--- src/rtl/ksa_controller.sv ---
// -----------------------------------------------------------------------------
// ksa_controller
//
// Purpose
//   Drives an external 256 x 8 S-memory through the RC4 setup phase:
//     1. INIT : s[i] = i for i = 0..255 (one write per cycle, 256 cycles).
//     2. KSA  : for i = 0..255
//                 j = j + s[i] + key[i mod KEY_BYTES]
//                 swap(s[i], s[j])
//               Each i takes six cycles: read s[i], capture, read s[j],
//               capture, write s[i], write s[j].
//   A run lasts 1792 busy cycles. The controller then parks in DONE until
//   the requester drops start.
//
// Parameters
//   KEY_BYTES   number of key bytes, used cyclically (1..32).
//
// Ports
//   CLOCK_50     in   1            sole clock, rising edge
//   reset        in   1            asynchronous, active-high reset
//   start        in   1            level request for a full init + KSA run
//   secret_key   in   8*KEY_BYTES  key, byte 0 in the most significant byte;
//                                  must be held stable while busy
//   busy         out  1            high in every state except IDLE and DONE
//   done         out  1            high only in DONE
//   mem_address  out  8            S-memory address
//   mem_data     out  8            S-memory write data
//   mem_wren     out  1            S-memory write enable
//   mem_q        in   8            S-memory read data, one cycle after the
//                                  address is presented
// -----------------------------------------------------------------------------
module ksa_controller #(
  parameter int KEY_BYTES = 3
) (
  input  logic                   CLOCK_50,
  input  logic                   reset,
  input  logic                   start,
  input  logic [8*KEY_BYTES-1:0] secret_key,
  output logic                   busy,
  output logic                   done,
  output logic [7:0]             mem_address,
  output logic [7:0]             mem_data,
  output logic                   mem_wren,
  input  logic [7:0]             mem_q
);

  // Key index width; a single-byte key still gets a 1-bit counter so the
  // vector never collapses to zero width.
  localparam int KW = (KEY_BYTES > 1) ? $clog2(KEY_BYTES) : 1;

  typedef enum logic [3:0] {
    S_IDLE,
    S_INIT,
    S_RD_I,
    S_CAP_I,
    S_RD_J,
    S_CAP_J,
    S_WR_I,
    S_WR_J,
    S_DONE
  } state_t;

  state_t          state_q, state_d;
  logic [7:0]      i_q,  i_d;
  logic [7:0]      j_q,  j_d;
  logic [KW-1:0]   k_q,  k_d;
  logic [7:0]      si_q, si_d;
  logic [7:0]      sj_q, sj_d;
  logic [7:0]      key_byte;

  // ---------------------------------------------------------------------------
  // Key byte selection. A compare-per-byte mux keeps every part-select
  // constant and never indexes past the last key byte.
  // ---------------------------------------------------------------------------
  always_comb begin
    key_byte = '0;
    for (int b = 0; b < KEY_BYTES; b++) begin
      if (k_q == KW'(b)) begin
        key_byte = secret_key[8*(KEY_BYTES-1-b) +: 8];
      end
    end
  end

  // ---------------------------------------------------------------------------
  // State and datapath registers
  // ---------------------------------------------------------------------------
  // NOTE: sequential state uses non-blocking assignments so every register
  // samples the pre-edge values of the others, independent of statement order.
  always_ff @(posedge CLOCK_50 or posedge reset) begin
    if (reset) begin
      state_q <= S_IDLE;
      i_q     <= '0;
      j_q     <= '0;
      k_q     <= '0;
      si_q    <= '0;
      sj_q    <= '0;
    end else begin
      state_q <= state_d;
      i_q     <= i_d;
      j_q     <= j_d;
      k_q     <= k_d;
      si_q    <= si_d;
      sj_q    <= sj_d;
    end
  end

  // ---------------------------------------------------------------------------
  // Next-state and datapath update
  // ---------------------------------------------------------------------------
  always_comb begin
    // NOTE: every variable assigned here gets a hold value first, so no path
    // through the case leaves one unassigned and no latch is inferred.
    state_d = state_q;
    i_d     = i_q;
    j_d     = j_q;
    k_d     = k_q;
    si_d    = si_q;
    sj_d    = sj_q;

    unique case (state_q)
      S_IDLE: begin
        if (start) begin
          state_d = S_INIT;
          i_d     = '0;
          j_d     = '0;
          k_d     = '0;
        end
      end

      S_INIT: begin
        // i wraps 255 -> 0 on the last write, leaving it ready for the KSA.
        i_d = i_q + 8'd1;
        if (i_q == 8'hFF) begin
          state_d = S_RD_I;
        end
      end

      S_RD_I: state_d = S_CAP_I;

      S_CAP_I: begin
        si_d    = mem_q;
        j_d     = j_q + mem_q + key_byte;
        state_d = S_RD_J;
      end

      S_RD_J: state_d = S_CAP_J;

      S_CAP_J: begin
        sj_d    = mem_q;
        state_d = S_WR_I;
      end

      S_WR_I: state_d = S_WR_J;

      S_WR_J: begin
        if (i_q == 8'hFF) begin
          state_d = S_DONE;
        end else begin
          i_d     = i_q + 8'd1;
          k_d     = (k_q == KW'(KEY_BYTES-1)) ? '0 : k_q + KW'(1);
          state_d = S_RD_I;
        end
      end

      S_DONE: begin
        if (!start) begin
          state_d = S_IDLE;
        end
      end

      default: state_d = S_IDLE;
    endcase
  end

  // ---------------------------------------------------------------------------
  // Outputs, decoded from the current state only. With i = j the two writes
  // land on the same entry and the second one (si) restores the original
  // value, so no special case is needed.
  // ---------------------------------------------------------------------------
  always_comb begin
    busy        = 1'b1;
    done        = 1'b0;
    mem_address = '0;
    mem_data    = '0;
    mem_wren    = 1'b0;

    unique case (state_q)
      S_IDLE: begin
        busy = 1'b0;
      end

      S_INIT: begin
        mem_address = i_q;
        mem_data    = i_q;
        mem_wren    = 1'b1;
      end

      S_RD_I: begin
        mem_address = i_q;
      end

      S_RD_J: begin
        mem_address = j_q;
      end

      S_WR_I: begin
        mem_address = i_q;
        mem_data    = sj_q;
        mem_wren    = 1'b1;
      end

      S_WR_J: begin
        mem_address = j_q;
        mem_data    = si_q;
        mem_wren    = 1'b1;
      end

      S_DONE: begin
        busy = 1'b0;
        done = 1'b1;
      end

      default: ;  // capture states drive nothing
    endcase
  end

endmodule

--- config.mk ---
export PLATFORM = asap7
export DESIGN_NAME = ksa_controller
export DESIGN_NICKNAME = d
export VERILOG_FILES = /design/src/rtl/ksa_controller.sv
export SDC_FILE = /design/constraint.sdc
export NUM_CORES = 1
export LEC_CHECK = 0
export BUFFER_PORTS_ARGS = -buffer_cell BUFx2_ASAP7_75t_R
export CAP_MARGIN = 5
export CORE_ASPECT_RATIO = 0.5
export CORE_UTILIZATION = 44
export CORNER = TC
export DETAILED_ROUTE_END_ITERATION = 10
export GPL_TIMING_DRIVEN = 0
export PLACE_DENSITY = 0.67
export SLEW_MARGIN = 20
export SYNTH_ARGS = -nofsm -noshare
export SYNTH_HDL_FRONTEND = slang
export SYNTH_SLANG_ARGS = --single-unit
--- constraint.sdc ---
# times in ps, capacitances in fF
create_clock -name CLOCK_50 -period 770 [get_ports CLOCK_50]
set_clock_uncertainty 15 [all_clocks]
set_input_delay 154 -clock CLOCK_50 [delete_from_list [all_inputs] [get_ports CLOCK_50]]
set_output_delay 154 -clock CLOCK_50 [all_outputs]
set_load 3 [all_outputs]
### Word level (Yosys, flattened, before mapping)

Cells that the tools add are included.

* muxes and demuxes: 21
* $add $sub $neg: 4
* reduce and logical (&&, ||, !) cells: 13
* equality and inequality tests: 15

Operators by type and width (number)
* case mux 8 bit (3 select lines): 2
* 2-to-1 mux 8 bit: 5
* case mux 4 bit (9 select lines): 1
* case mux 8 bit (2 select lines): 2
* adder 8 bit: 2
* == test 4 x 3 -> 1 bit, second input constant: 4
* 2-to-1 mux 4 bit: 4
* AND reduction 3 bit: 3
* adder 8 x 1 -> 8 bit, second input constant: 1
* == test 4 x 2 -> 1 bit, second input constant: 2
* == test 8 bit, second input constant: 1
* != test 2 bit, second input constant: 4
* 2-to-1 mux 2 bit: 3
* OR reduction 3 bit: 2
* == test 4 x 1 -> 1 bit, second input constant: 1
* == test 4 bit, second input constant: 1
* zero test 4 bit: 1
* case mux 2 bit (2 select lines): 1
* nonzero test 2 bit: 2
* OR reduction 2 bit: 2
* 2-to-1 mux 1 bit: 3
* nonzero test 3 bit: 1
* adder 2 x 1 -> 2 bit, second input constant: 1
* == test 2 x 1 -> 1 bit, second input constant: 1
* 3 further kinds: 3

* output and inout bits: 19
* input port bits: 35
* word-level logic and storage cells: 59
* register bits after elaboration: 38

### Longest topological paths before layout

Gate-level depths: netlist (run 1).

* depth after elaboration: 6
* mapped depth: 15
* depth with buffers taken out: 14

### Least setup slack after synthesis (run 1)

OpenSTA, ideal clock, no wires.

* kind: input -> register
* start: input secret_key[17]
* end: register j_q[7]
* setup time: 28.3 ps
* path slack: 174.5 ps
* cell stages on the path: 13
* required time: 726.7 ps
* path buffers: 0
* arrival time: 552.2 ps
* path through: AND2x2 > AO21x1 > AO22x1 > FAx1 > NOR2x1 > FAx1 > MAJx2 > OA21x2 > MAJx2 > MAJx2 > XNOR2x2 > OA21x2 > OAI21x1

* cells in the longest elaborated chain, start to end: 5

Ends and longest elaborated chain
* start: declaration: line 38 `input logic [8*KEY_BYTES-1:0] secret_key,`
* 2-to-1 mux 8 bit (3 in series): line 78 `if (k_q == KW'(b)) begin`
* adder 8 bit: line 142 `j_d = j_q + mem_q + key_byte;`
* case mux 8 bit (2 select lines): line 120 `unique case (state_q)`
* end signal: assignment: line 100 `j_q <= j_d;`
* end: declaration: line 65 `logic [7:0] j_q, j_d;`

Every way passes these cells.
A chain may end at the register's enable or synchronous reset.

### Final worst setup path (run 1)

* start: register k_q[0]
* end: register j_q[7]

* cells in the longest elaborated chain, start to end: 6
* elaborated cells on any way between the ends: 8
* those cells by class: 1 x add/sub; 2 x eq/ne; 4 x mux; 1 x reduce/logical

Ends and longest elaborated chain
* start: declaration: line 66 `logic [KW-1:0] k_q, k_d;`
* start signal: assignment: line 101 `k_q <= k_d;`
* zero test 2 bit: line 78
* 2-to-1 mux 8 bit (2 in series): line 78
* 2-to-1 mux 8 bit (*): line 78
* adder 8 bit (*): line 142
* case mux 8 bit (2 select lines) (*): line 120

Every way passes the cells marked *; elsewhere a longest branch is shown, timed or not.

==> impl_results.rst, run 1 <==
.. list-table::
   :header-rows: 1

   * - Metric
     - Value
   * - Run status
     - finished clean
   * - Post-Syn Area
     - 39.7 sq um
   * - Number of antenna repair diodes
     - 0
   * - M4 Routed Length
     - 102 um
   * - Cell with the biggest individual delay on the critical path
     - FAx1_ASAP7_75t_R
   * - Most frequent cell on the critical path
     - MAJx2_ASAP7_75t_R
   * - Slew @ Worst Pin
     - 119 ps
   * - Final net count
     - 425
   * - Data arrival time at the worst-slack endpoint
     - 610 ps
   * - Slew headroom
     - 0.627
   * - Count of instances resized after the clock tree is built
     - 0
   * - DRC Markers
     - 0
   * - CTS Buffer Depth
     - 2
   * - Top-area cell type share of the netlist area
     - 0.363
   * - Clock root buffer
     - BUFx4_ASAP7_75t_R
   * - First-pass detailed-route iteration total
     - 2
   * - Min cycle time layout
     - 586 ps
   * - Highest Signal Layer
     - M5
   * - Worst VDD drop
     - 0.958 mV
   * - Internal power
     - 112 uW
   * - Post-CTS clock slew at the launch and capture registers of the worst setup and hold paths
     - 26 ps
   * - Routed wirelength normalized by instance count
     - 2.02 um
   * - H-tree depth
     - 2
   * - Worst Path Required
     - 795 ps
   * - Highest fanout seen on the critical path
     - 10
   * - Count of buffers added by post-CTS timing repair for setup
     - 0
   * - Max Cap Viol
     - 0
   * - Number of storage elements in the synthesis netlist
     - 38
   * - Via Count
     - 2992
   * - Sequential share of power
     - 0.266
   * - Number of failing setup endpoints in the final timing report
     - 0
   * - Type of element capturing the critical path
     - register
   * - GRT Util Overall
     - 0.0808
   * - Via density
     - 6.94
   * - Total number of yosys warnings
     - 1
   * - Core Area
     - 86.8 sq um
   * - Worst-Skew Late Latency
     - 57 ps
   * - Cell taking the most area after synthesis
     - DFFASRHQNx1_ASAP7_75t_R
   * - Effective utilization at floorplan
     - 0.458
   * - Final weighted congestion in routability-driven placement
     - 0.557
   * - Count of final max-slew check failures
     - 0
   * - Static leakage
     - 0.0364 uW
   * - Area growth syn-to-layout
     - 20.1%
   * - WL final
     - 869 um
   * - Delay contributed by the slowest stage of the critical path
     - 94 ps
   * - Category of the worst setup path launch point
     - register
   * - Number of clock sinks
     - 38
   * - Pin count of the biggest net entering global routing
     - 27
   * - Power consumption
     - 192 uW
   * - Global route total overflow
     - 0
   * - TritonCTS clock tree
     - built
   * - Number of ports placed on the die boundary
     - 54
   * - Share of total power consumed by net switching
     - 0.419
   * - Die Footprint
     - 135 sq um
   * - Path type of the worst setup path
     - reg -> reg
   * - Most instantiated library cell after synthesis
     - DFFASRHQNx1_ASAP7_75t_R
   * - Gate power share
     - 0.549
   * - Min-delay worst type
     - reg -> reg
   * - M3 wirelength from detailed routing
     - 394 um
   * - Share of post-route cells with drive strength above 1
     - 0.402
   * - Proportion of power drawn by the clock network
     - 0.185
   * - Ranking of synthesized cells by instance count
     - DFFASRHQNx1_ASAP7_75t_R, INVx1_ASAP7_75t_R, NAND2x1_ASAP7_75t_R, OA21x2_ASAP7_75t_R
   * - Cell breakdown of the critical path
     - BUFx2, AND2x2, AO21x1, AO22x1, FAx1, NOR2x1, FAx1, MAJx2, OA21x2, MAJx2, MAJx2, XNOR2x2, OA21x2, OAI21x1
   * - Share of the yosys chip area belonging to registers
     - 0.363
   * - Cell count after synthesis
     - 284
   * - Overall die width
     - 15.4 um
   * - Share of synthesized registers carrying an async set or reset
     - 1.00
   * - Number of hold-repair buffers added at the cts stage
     - 0
   * - Setup repair after global routing missed its margin
     - no
   * - Max frequency
     - 1710 MHz
   * - Antenna violation net count after detailed routing
     - 0
   * - Detailed placement HPWL
     - 701 um
   * - Mean area per synthesized cell
     - 0.140 sq um
   * - Part of the cycle the worst path needs
     - 0.760
   * - Synth Flop Type
     - DFFASRHQNx1_ASAP7_75t_R
   * - Top cells by area, synth
     - DFFASRHQNx1_ASAP7_75t_R, OAI22x1_ASAP7_75t_R, OA21x2_ASAP7_75t_R
   * - Die Y
     - 8.72 um
   * - Net switching component of the power
     - 80.5 uW
   * - Post-Route Utilization
     - 0.550
   * - Hold violation count in the final report
     - 0
   * - First DRT Iteration DRCs
     - 64
   * - Number of port buffers
     - 53
   * - First-pass GRT wire length
     - 1.39 mm
   * - Via count of the first global-routing pass
     - 2785
   * - Number of cell rows
     - 24
   * - Layout fillers
     - 457
   * - CTS buffer count
     - 5
   * - M2 wire length
     - 351 um
   * - Distinct cells, synth
     - 35
   * - Power per unit of standard cell area
     - 4030 nW/um^2
   * - Total negative slack
     - 0 ps
[cell usage in the layout (no fill, tap or decap), types with 2 or more instances in the layout]
| cell | netlist | routed |
|---|---|---|
| AO22x1_ASAP7_75t_R | 6 | 6 |
| BUFx6f_ASAP7_75t_R | 4 | 4 |
| OR2x2_ASAP7_75t_R | 5 | 5 |
| OA21x2_ASAP7_75t_R | 21 | 21 |
| OA31x2_ASAP7_75t_R | 2 | 2 |
| TIEHIx1_ASAP7_75t_R | 1 | 38 |
| DFFASRHQNx1_ASAP7_75t_R | 38 | 38 |
| BUFx2_ASAP7_75t_R | 14 | 67 |
| FAx1_ASAP7_75t_R | 8 | 8 |
| AND2x2_ASAP7_75t_R | 14 | 14 |
| AO32x1_ASAP7_75t_R | 2 | 2 |
| OR3x1_ASAP7_75t_R | 14 | 14 |
| XOR2x2_ASAP7_75t_R | 3 | 3 |
| XNOR2x2_ASAP7_75t_R | 9 | 9 |
| AOI22x1_ASAP7_75t_R | 2 | 2 |
| NOR2x1_ASAP7_75t_R | 9 | 9 |
| OAI21x1_ASAP7_75t_R | 15 | 15 |
| AND3x1_ASAP7_75t_R | 8 | 8 |
| OAI22x1_ASAP7_75t_R | 17 | 17 |
| NAND2x1_ASAP7_75t_R | 21 | 21 |
| INVx1_ASAP7_75t_R | 28 | 27 |
| AOI21x1_ASAP7_75t_R | 2 | 2 |
| AO21x1_ASAP7_75t_R | 17 | 17 |
| INVx4_ASAP7_75t_R | 0 | 2 |
| BUFx4_ASAP7_75t_R | 0 | 5 |
| MAJx2_ASAP7_75t_R | 4 | 4 |
| OA22x2_ASAP7_75t_R | 4 | 4 |
| AO21x2_ASAP7_75t_R | 6 | 6 |
| AND4x1_ASAP7_75t_R | 2 | 2 |
[per-layer routing]
layer,GRT usage,vias up
M7,0,-
M6,0,0
M5,0.0219,0
M4,0.0264,26
M3,0.148,202
M2,0.199,1647
M1,-,1117
[state kept, by name, summed over array words and instances, names as in the netlist]
name,cells
si_q,8
sj_q,8
j_q,8
state_q,4
k_q,2
i_q,8
[layout make-up]
| type | instances | area, sq um | area share |
|---|---|---|---|
| inverters | 28 | 1.24 | 0.0260 |
| clock inverters | 3 | 0.248 | 0.00520 |
| plain buffers | 19 | 1.69 | 0.0355 |
| clock buffers | 5 | 0.510 | 0.0107 |
| flip-flops and latches | 38 | 14.4 | 0.302 |
| well taps | 48 | 1.40 | 0.0293 |
| tie cells | 38 | 1.66 | 0.0348 |
| repair buffers | 54 | 4.18 | 0.0877 |
| multi-input cells | 198 | 22.4 | 0.469 |
[power by group through the flow]
stage                     clock network (uW)  logic, uW  registers (uW)
after floorplan                            0       86.3            51.4
after global placement                     0        104            52.5
after detailed placement                   0        106            52.4
after CTS                               35.7        106            51.2
after global routing                    37.4        110            51.6
final                                   35.5        106            51.1
[critical path: cells and delay by family (launching register included)]
family | cells | cell delay (ps)
fa+ha+maj | 5 | 224
compound gates | 5 | 114
flops | 1 | 73
simple gates | 2 | 62
buf+inv | 1 | 39
xor+xnor | 1 | 38
[cell families (layout without fill, tap and decap cells)]
| kind of cell | count (synthesis) | in the layout | synth area share |
|---|---|---|---|
| other | 1 | 38 | 0.00110 |
| AOI/OAI and AO/OA | 95 | 95 | 0.281 |
| xor gates and xnor gates | 12 | 12 | 0.0484 |
| adders and majority gates | 12 | 12 | 0.0543 |
| and+or+nand+nor | 79 | 79 | 0.179 |
| buffers and inverters | 47 | 109 | 0.0734 |
| DFF | 38 | 38 | 0.363 |
[stage by stage]
| step | instance area [sq um] | setup slack, ps | hold slack (ps) | instances |
|---|---|---|---|---|
| after floorplan | 41.3 | 175 | 47.2 | 321 |
| after global placement | 46.6 | 139 | 49.5 | 422 |
| after detailed placement | 46.9 | 130 | 50.2 | 423 |
| after CTS | 47.7 | 185 | 49.3 | 431 |
| after global routing | 47.7 | 163 | 52.5 | 431 |
| final | 47.7 | 184 | 49.9 | 431 |
[path summary, 6_finish.rpt]
path	cells after the start	slack, ps	end	startpoint
min in group asynchronous	2	89	state_q[0]	reset
max in group asynchronous	3	587	j_q[5]	reset
min	1	50	j_q[7]	j_q[7]
min reg2reg	1	50	j_q[7]	j_q[7]
max reg2reg	14	184	j_q[7]	k_q[0]
max	14	184	j_q[7]	k_q[0]
No activity file was read; power rests on OpenSTA's default activity.
==> run 2: changes to the inputs <==
Settings changed: ABC_AREA set to 1, PLACE_DENSITY 0.67 to 0.69.
Clock period 770 ps to 474 ps, I/O delays scaled along.
==> impl_results.rst, run 2 <==
.. list-table::
   :header-rows: 1

   * - Metric
     - Value
   * - Run status
     - finished clean
   * - Max Cap Viol
     - 0 (unchanged)
   * - Post-Syn Area
     - 39.2 sq um (-1.2%)
   * - Number of cells on the worst reg-to-reg path
     - 14 (unchanged)
   * - Number of ports placed on the die boundary
     - 54 (unchanged)
   * - Gate power share
     - 0.653 (+0.104)
   * - Ranking of synthesized cells by instance count
     - INVx1_ASAP7_75t_R, DFFASRHQNx1_ASAP7_75t_R, NOR2x1_ASAP7_75t_R
   * - First-pass detailed-route iteration total
     - 3 (+1)
   * - Setup slack after layout
     - 12.4 ps (-172 ps)
   * - Max frequency
     - 2170 MHz (+27%)
   * - Overall die width
     - 15.4 um (-0.53%)
   * - Via density
     - 6.84 (-1.5%)
   * - Slew headroom
     - 0.682 (+0.0549)
   * - Critical path startpoint
     - k_q[1]
   * - H-tree depth
     - 2 (unchanged)
   * - Worst Path Required
     - 500 ps (-295 ps)
   * - Share of the yosys chip area belonging to registers
     - 0.367 (+0.00444)
   * - Final net count
     - 429 (+0.94%)
   * - Power consumption
     - 749 uW (+290%)
   * - Share of the synthesized area in compound gates (AO/OA/AOI/OAI)
     - 0.233 (-0.0475)
   * - Static leakage
     - 0.0324 uW (-11%)
   * - Detailed placement HPWL
     - 694 um (-0.97%)
   * - First DRT Iteration DRCs
     - 37 (-42%)
   * - Category of the worst setup path launch point
     - register
   * - Top-area cell type share of the netlist area
     - 0.367 (+0.00444)
   * - Part of the cycle the worst path needs
     - 0.974 (+0.213)
   * - Slack of the worst reg-to-reg path
     - 12 ps (-172 ps)
   * - Cell count after synthesis
     - 286 (+0.70%)
   * - Origin of the critical flop-to-flop path
     - k_q[1]
   * - Highest-count cells in the layout ignoring fill and taps
     - BUFx2_ASAP7_75t_R, INVx1_ASAP7_75t_R, DFFASRHQNx1_ASAP7_75t_R, TIEHIx1_ASAP7_75t_R, NOR2x1_ASAP7_75t_R
   * - Setup repair after global routing missed its margin
     - yes
   * - Power per unit of standard cell area
     - 15700 nW/um^2 (+290%)
   * - Antenna violation net count after detailed routing
     - 0 (unchanged)
   * - Min-delay worst type
     - in -> async
   * - CTS buffer count
     - 5 (unchanged)
   * - Post-CTS clock slew at the launch and capture registers of the worst setup and hold paths
     - 24 ps (-2 ps)
   * - Share of total power consumed by net switching
     - 0.459 (+0.0402)
   * - Via count of the first global-routing pass
     - 2822 (+1.3%)
   * - Worst VDD drop
     - 3.40 mV (+250%)
   * - GRT Util Overall
     - 0.0803 (-0.000531)
   * - Global route total overflow
     - 0 (unchanged)
   * - Pin count of the biggest net entering global routing
     - 26 (-3.7%)
   * - Synthesized-area fraction occupied by and/or/nand/nor cells
     - 0.248 (+0.0683)
   * - Final weighted congestion in routability-driven placement
     - 0.547 (-1.8%)
   * - Share of post-route cells with drive strength above 1
     - 0.297 (-0.105)
   * - Synthesized-area fraction occupied by xor and xnor cells
     - 0.0368 (-0.0117)
   * - Number of failing setup endpoints in the final timing report
     - 0 (unchanged)
   * - Distinct cells, synth
     - 34 (-2.9%)
   * - Number of antenna repair diodes
     - 0 (unchanged)
   * - Synth Flop Type
     - DFFASRHQNx1_ASAP7_75t_R
   * - Area growth syn-to-layout
     - 21.8%
   * - Number of storage elements in the synthesis netlist
     - 38 (unchanged)
   * - Path type of the worst setup path
     - reg -> reg
   * - Total number of yosys warnings
     - 1 (unchanged)
   * - Core Area
     - 86.1 sq um (-0.81%)
   * - Most common cell after layout, fill and taps aside
     - BUFx2_ASAP7_75t_R
   * - First-pass GRT wire length
     - 1.36 mm (-2.2%)
   * - Slew @ Worst Pin
     - 102 ps (-17.6 ps)
   * - Routed wirelength normalized by instance count
     - 1.94 um (-4.0%)
   * - Top cells by area, synth
     - DFFASRHQNx1_ASAP7_75t_R, NOR2x1_ASAP7_75t_R, NAND2x1_ASAP7_75t_R
   * - Number of port buffers
     - 53 (unchanged)
   * - DRC Markers
     - 0 (unchanged)
   * - Arithmetic-cell share of the synthesized area counting full adders, half adders and majority gates
     - 0.0449 (-0.00936)
   * - Endpoint of the most critical register-to-register path
     - j_q[7]
   * - Via Count
     - 2975 (-0.57%)
   * - Largest family of logic cells by synthesized area
     - simple AND/OR/NAND/NOR gates
   * - TritonCTS clock tree
     - built
   * - Highest fanout seen on the critical path
     - 10 (unchanged)
   * - Sequential share of power
     - 0.252 (-0.014)
   * - Clock root buffer
     - BUFx4_ASAP7_75t_R
   * - Most instantiated library cell after synthesis
     - INVx1_ASAP7_75t_R
   * - Hold violation count in the final report
     - 0 (unchanged)
   * - Total negative slack
     - 0 ps (unchanged)
   * - Net switching component of the power
     - 344 uW (+330%)
   * - Worst Setup Slack post-DPL
     - -36.4 ps (-167 ps)
   * - Share of synthesized registers carrying an async set or reset
     - 1.00 (unchanged)
   * - Mean area per synthesized cell
     - 0.137 sq um (-1.9%)
   * - Data arrival time at the worst-slack endpoint
     - 487 ps (-123 ps)
   * - Min cycle time layout
     - 462 ps (-124 ps)
   * - Effective utilization at floorplan
     - 0.456 (-0.00186)
   * - Worst-Skew Late Latency
     - 56 ps (about the same)
   * - Number of clock sinks
     - 38 (unchanged)
   * - Die Y
     - 8.68 um (-0.47%)
   * - Cell taking the most area after synthesis
     - DFFASRHQNx1_ASAP7_75t_R
   * - WL final
     - 842 um (-3.1%)
   * - Die Footprint
     - 133 sq um (-1.0%)
   * - Number of cell rows
     - 24 (unchanged)
   * - CTS Buffer Depth
     - 2 (unchanged)
   * - Type of element capturing the critical path
     - register
   * - Proportion of power drawn by the clock network
     - 0.095 (-0.090)
   * - Count of final max-slew check failures
     - 0 (unchanged)
   * - Internal power
     - 405 uW (+260%)
[run 2: changes by cell type after synthesis, moves of 6 or more]
cell | before | now
AO21x2_ASAP7_75t_R | 6 | 0
OR3x1_ASAP7_75t_R | 14 | 7
BUFx2_ASAP7_75t_R | 14 | 6
NOR2x1_ASAP7_75t_R | 9 | 31
XNOR2x2_ASAP7_75t_R | 9 | 1
OAI22x1_ASAP7_75t_R | 17 | 3
INVx1_ASAP7_75t_R | 28 | 44
OA21x2_ASAP7_75t_R | 21 | 3
AO32x1_ASAP7_75t_R | 2 | 11
[run 2: final cells by class]
class	count	area [sq um]
fill	465	38.3
multi-input combinational	193	22.1
sequential	38	14.4
timing repair buffer	56	4.36
inverter	46	2.10
tie	38	1.66
tap	48	1.40
clock buffer	7	0.919
buffer	8	0.744
clock inverter	1	0.0729
[run 2: metrics by stage]
step / instances / cell area [sq um] / utilization / hold WS [ps]
4_1_cts: 434 / 47.6 / 0.553 / 32.4
3_3_place_gp: 424 / 46.1 / 0.536 / 41.7
2_1_floorplan: 323 / 40.9 / - / 39.2
3_5_place_dp: 425 / 46.5 / 0.540 / 42.7
5_1_grt: 435 / 47.8 / 0.555 / 32.6
6_report: 435 / 47.8 / 0.555 / 31.3
[run 2: repair_timing]
action,4_1_cts,5_1_grt
cloned,0,0
setup buffers,1,1
resized for setup,2,4
pin swaps,1,2
setup endpoints to repair,2,7
hold buffers,0,0
[run 2: cells by family after synthesis]
| group | count (synthesis) |
|---|---|
| buffers and inverters | 54 |
| DFF | 38 |
| and+or+nand+nor | 97 |
| other | 1 |
| AOI/OAI and AO/OA | 78 |
| adders and majority gates | 9 |
| xor gates and xnor gates | 9 |
[run 2: worst max-delay path, cell delays in order, from the launching register on]
cell and delay, ps:
DFFASRHQNx1_ASAP7_75t_R 78, INVx3_ASAP7_75t_R 29, NOR2x2_ASAP7_75t_R 25, AO221x1_ASAP7_75t_R 40, FAx1_ASAP7_75t_R 53, INVx1_ASAP7_75t_R 17, NAND2x1_ASAP7_75t_R 19, INVx1_ASAP7_75t_R 16
FAx1_ASAP7_75t_R 23, INVx1_ASAP7_75t_R 20, NAND3x1_ASAP7_75t_R 24, AOI21x1_ASAP7_75t_R 18, AO21x1_ASAP7_75t_R 26, XOR2x2_ASAP7_75t_R 27, OAI21x1_ASAP7_75t_R 12
[run 2: worst max-delay path by stage]
stage	slack (ps)	cells after the start	to
finish	12	14	j_q[7]
global route	-8	14	j_q[7]
CTS	2	8	mem_data[4]
detailed placement	-36	14	j_q[7]
global placement	-24	14	j_q[7]
floorplan	6	14	j_q[7]
[run 2: per-layer routing]
metal	part of all wire	wire length (um)	GRT usage
M2	0.39	330	0.198
M3	0.45	380	0.147
M4	0.12	100	0.0259
M5	0.037	31	0.0220
M6	0	0	0
M7	0	0	0
[run 2: power by group through the flow]
| stage | Sequential (uW) | Clock [uW] | Combinational (uW) |
|---|---|---|---|
| finish | 189 | 71.3 | 489 |
| global route | 191 | 73.6 | 511 |
| CTS | 188 | 70.9 | 485 |
| detailed placement | 190 | 0 | 479 |
| global placement | 190 | 0 | 473 |
| floorplan | 184 | 0 | 413 |
==> run 3: changes to the inputs <==
--- a/config.mk
+++ b/config.mk
@@ -10,3 +10,3 @@
 export CAP_MARGIN = 5
-export CORE_ASPECT_RATIO = 0.5
+export CORE_ASPECT_RATIO = 1.4
 export CORE_UTILIZATION = 44
==> constraint.sdc (replaced) <==
# times in ps, capacitances in fF
create_clock -name CLOCK_50 -period 474 [get_ports CLOCK_50]
set_clock_uncertainty 15 [all_clocks]
set_input_delay 71.1 -clock CLOCK_50 [delete_from_list [all_inputs] [get_ports CLOCK_50]]
set_output_delay 71.1 -clock CLOCK_50 [all_outputs]
set_load 3 [all_outputs]
==> impl_results.rst, run 3 (synthesized netlist as in run 2, its figures left out) <==
.. list-table::
   :header-rows: 1

   * - Metric
     - Value
   * - Most common cell after layout, fill and taps aside
     - BUFx2_ASAP7_75t_R
   * - Worst VDD drop
     - 3.17 mV (-6.6%)
   * - Via count of the first global-routing pass
     - 2806 (-0.57%)
   * - Critical path startpoint
     - k_q[1]
   * - Min cycle time layout
     - 453 ps (-8.56 ps)
   * - Final net count
     - 432 (+0.70%)
   * - Number of antenna repair diodes
     - 0 (unchanged)
   * - Routed wirelength normalized by instance count
     - 1.72 um (-11%)
   * - Antenna violation net count after detailed routing
     - 0 (unchanged)
   * - Slew headroom
     - 0.682 (about the same)
   * - First-pass GRT wire length
     - 1.32 mm (-3.2%)
   * - Power per unit of standard cell area
     - 14900 nW/um^2 (-4.8%)
   * - Core Area
     - 87.9 sq um (+2.1%)
   * - Via density
     - 6.20 (-9.4%)
   * - Detailed placement HPWL
     - 676 um (-2.6%)
   * - Hold violation count in the final report
     - 0 (unchanged)
   * - Slew @ Worst Pin
     - 102 ps (-0.0753 ps)
   * - Max frequency
     - 2210 MHz (+1.9%)
   * - WL final
     - 810 um (-3.8%)
   * - Power consumption
     - 727 uW (-2.9%)
   * - Run status
     - finished clean
   * - Share of post-route cells with drive strength above 1
     - 0.297 (about the same)
   * - Number of ports placed on the die boundary
     - 54 (unchanged)
   * - Worst-Skew Late Latency
     - 56 ps (about the same)
   * - Effective utilization at floorplan
     - 0.447 (-0.00931)
   * - Number of cell rows
     - 41 (+71%)
   * - Post-CTS clock slew at the launch and capture registers of the worst setup and hold paths
     - 23 ps (about the same)
   * - Static leakage
     - 0.0326 uW (+0.64%)
   * - CTS Buffer Depth
     - 2 (unchanged)
   * - Number of port buffers
     - 53 (unchanged)
   * - Number of clock sinks
     - 38 (unchanged)
   * - GRT Util Overall
     - 0.0787 (-0.00154)
   * - Worst Path Required
     - 500 ps (about the same)
   * - Die Y
     - 13.2 um (+52%)
   * - Area growth syn-to-layout
     - 24.2%
   * - Overall die width
     - 9.98 um (-35%)
   * - Path type of the worst setup path
     - reg -> reg
   * - CTS buffer count
     - 5 (unchanged)
   * - Number of hold-repair buffers added at the cts stage
     - 0 (unchanged)
   * - Part of the cycle the worst path needs
     - 0.956 (-0.0181)
   * - Number of failing setup endpoints in the final timing report
     - 0 (unchanged)
   * - First-pass detailed-route iteration total
     - 4 (+1)
   * - DRC Markers
     - 0 (unchanged)
   * - Worst Setup Slack post-DPL
     - -32.8 ps (+3.60 ps)
   * - Origin of the critical flop-to-flop path
     - k_q[1]
   * - Die Footprint
     - 132 sq um (-1.3%)
   * - Type of element capturing the critical path
     - register
   * - Highest-count cells in the layout ignoring fill and taps
     - BUFx2_ASAP7_75t_R, INVx1_ASAP7_75t_R, DFFASRHQNx1_ASAP7_75t_R, TIEHIx1_ASAP7_75t_R, NOR2x1_ASAP7_75t_R
   * - TritonCTS clock tree
     - built
   * - Highest fanout seen on the critical path
     - 8 (-2)
   * - Category of the worst setup path launch point
     - register
   * - Data arrival time at the worst-slack endpoint
     - 479 ps (-8 ps)
   * - Setup slack after layout
     - 21.0 ps (+8.56 ps)
   * - Non-filler cells, final
     - 472 (+8.5%)
   * - Smallest hold slack
     - 12.5 ps (-18.8 ps)
   * - Via Count
     - 2925 (-1.7%)
   * - Final weighted congestion in routability-driven placement
     - 0.583 (+6.6%)
   * - First DRT Iteration DRCs
     - 68 (+84%)
   * - Count of final max-slew check failures
     - 0 (unchanged)
   * - Min-delay worst type
     - in -> async
   * - H-tree depth
     - 2 (unchanged)
   * - Clock root buffer
     - BUFx4_ASAP7_75t_R
   * - Placed Cells incl. Taps
     - 459 (+8.0%)
   * - Total negative slack
     - 0 ps (unchanged)
   * - Global route total overflow
     - 0 (unchanged)
   * - Pin count of the biggest net entering global routing
     - 23 (-12%)
   * - Max Cap Viol
     - 0 (unchanged)
==> run 3: cell types whose count changed in the layout (fill, tap and decap cells not counted), sizes merged <==
cell,previous run,this run
BUF,71,72
INV,47,49
==> run 3: path summary, 6_finish.rpt <==
check                             endpoint  slack (ps)  cells past startpoint
worst max-delay path                j_q[7]          21                     14
worst min-delay path                j_q[0]          13                      2
worst max register to register      j_q[7]          21                     14
worst min register to register      j_q[2]          41                      1
max in group asynchronous       state_q[1]         369                      3
min in group CLOCK_50              si_q[6]          21                      2
==> run 3: worst max-delay path, stage by stage, from the launching register on <==
cell	delay, ps
DFFASRHQNx1_ASAP7_75t_R	79
BUFx6f_ASAP7_75t_R	29
AND2x4_ASAP7_75t_R	24
AO221x1_ASAP7_75t_R	36
FAx1_ASAP7_75t_R	56
INVx1_ASAP7_75t_R	18
NAND2x1_ASAP7_75t_R	19
INVx1_ASAP7_75t_R	16
FAx1_ASAP7_75t_R	22
INVx1_ASAP7_75t_R	19
NAND3x1_ASAP7_75t_R	21
AOI21x1_ASAP7_75t_R	16
AO21x1_ASAP7_75t_R	25
XOR2x2_ASAP7_75t_R	27
OAI21x1_ASAP7_75t_R	11
==> run 3: through the flow <==
stage,util,area [sq um]
after floorplan,-,40.9
after global placement,0.536,47.1
after detailed placement,0.539,47.4
after CTS,0.549,48.2
after global routing,0.555,48.8
final,0.555,48.8
==> run 3: layer usage <==
layer / global-route usage / up-vias / part of all wire / routed length (um)
M4: 0.0219 / 38 / 0.067 / 54
M3: 0.177 / 139 / 0.55 / 448
M6: 0 / 0 / 0 / 0
M2: 0.149 / 1636 / 0.33 / 270
M7: 0 / - / 0 / 0
M5: 0.0321 / 0 / 0.046 / 37
M1: - / 1112 / - / -
==> run 3: what timing repair did <==
action	4_1_cts	5_1_grt
pin swaps	0	2
resized for setup	2	3
setup endpoints to repair	2	2
setup buffers	0	4
gates cloned	0	1
==> run 3: cell type report <==
cell class	instances	area, sq um
fill	506	39.1
multi-input combinational	193	22.2
sequential	38	14.4
timing repair buffer	58	4.53
tap	82	2.39
inverter	46	2.08
tie	38	1.66
buffer	8	0.685
clock buffer	6	0.583
clock inverter	2	0.160
timing repair inverter	1	0.0437
==> run 3: power by group <==
part | internal [uW] | switching [uW]
Combinational | 219 | 267
Sequential | 147 | 39.7
Clock | 23.0 | 32.8
Total | 388 | 339
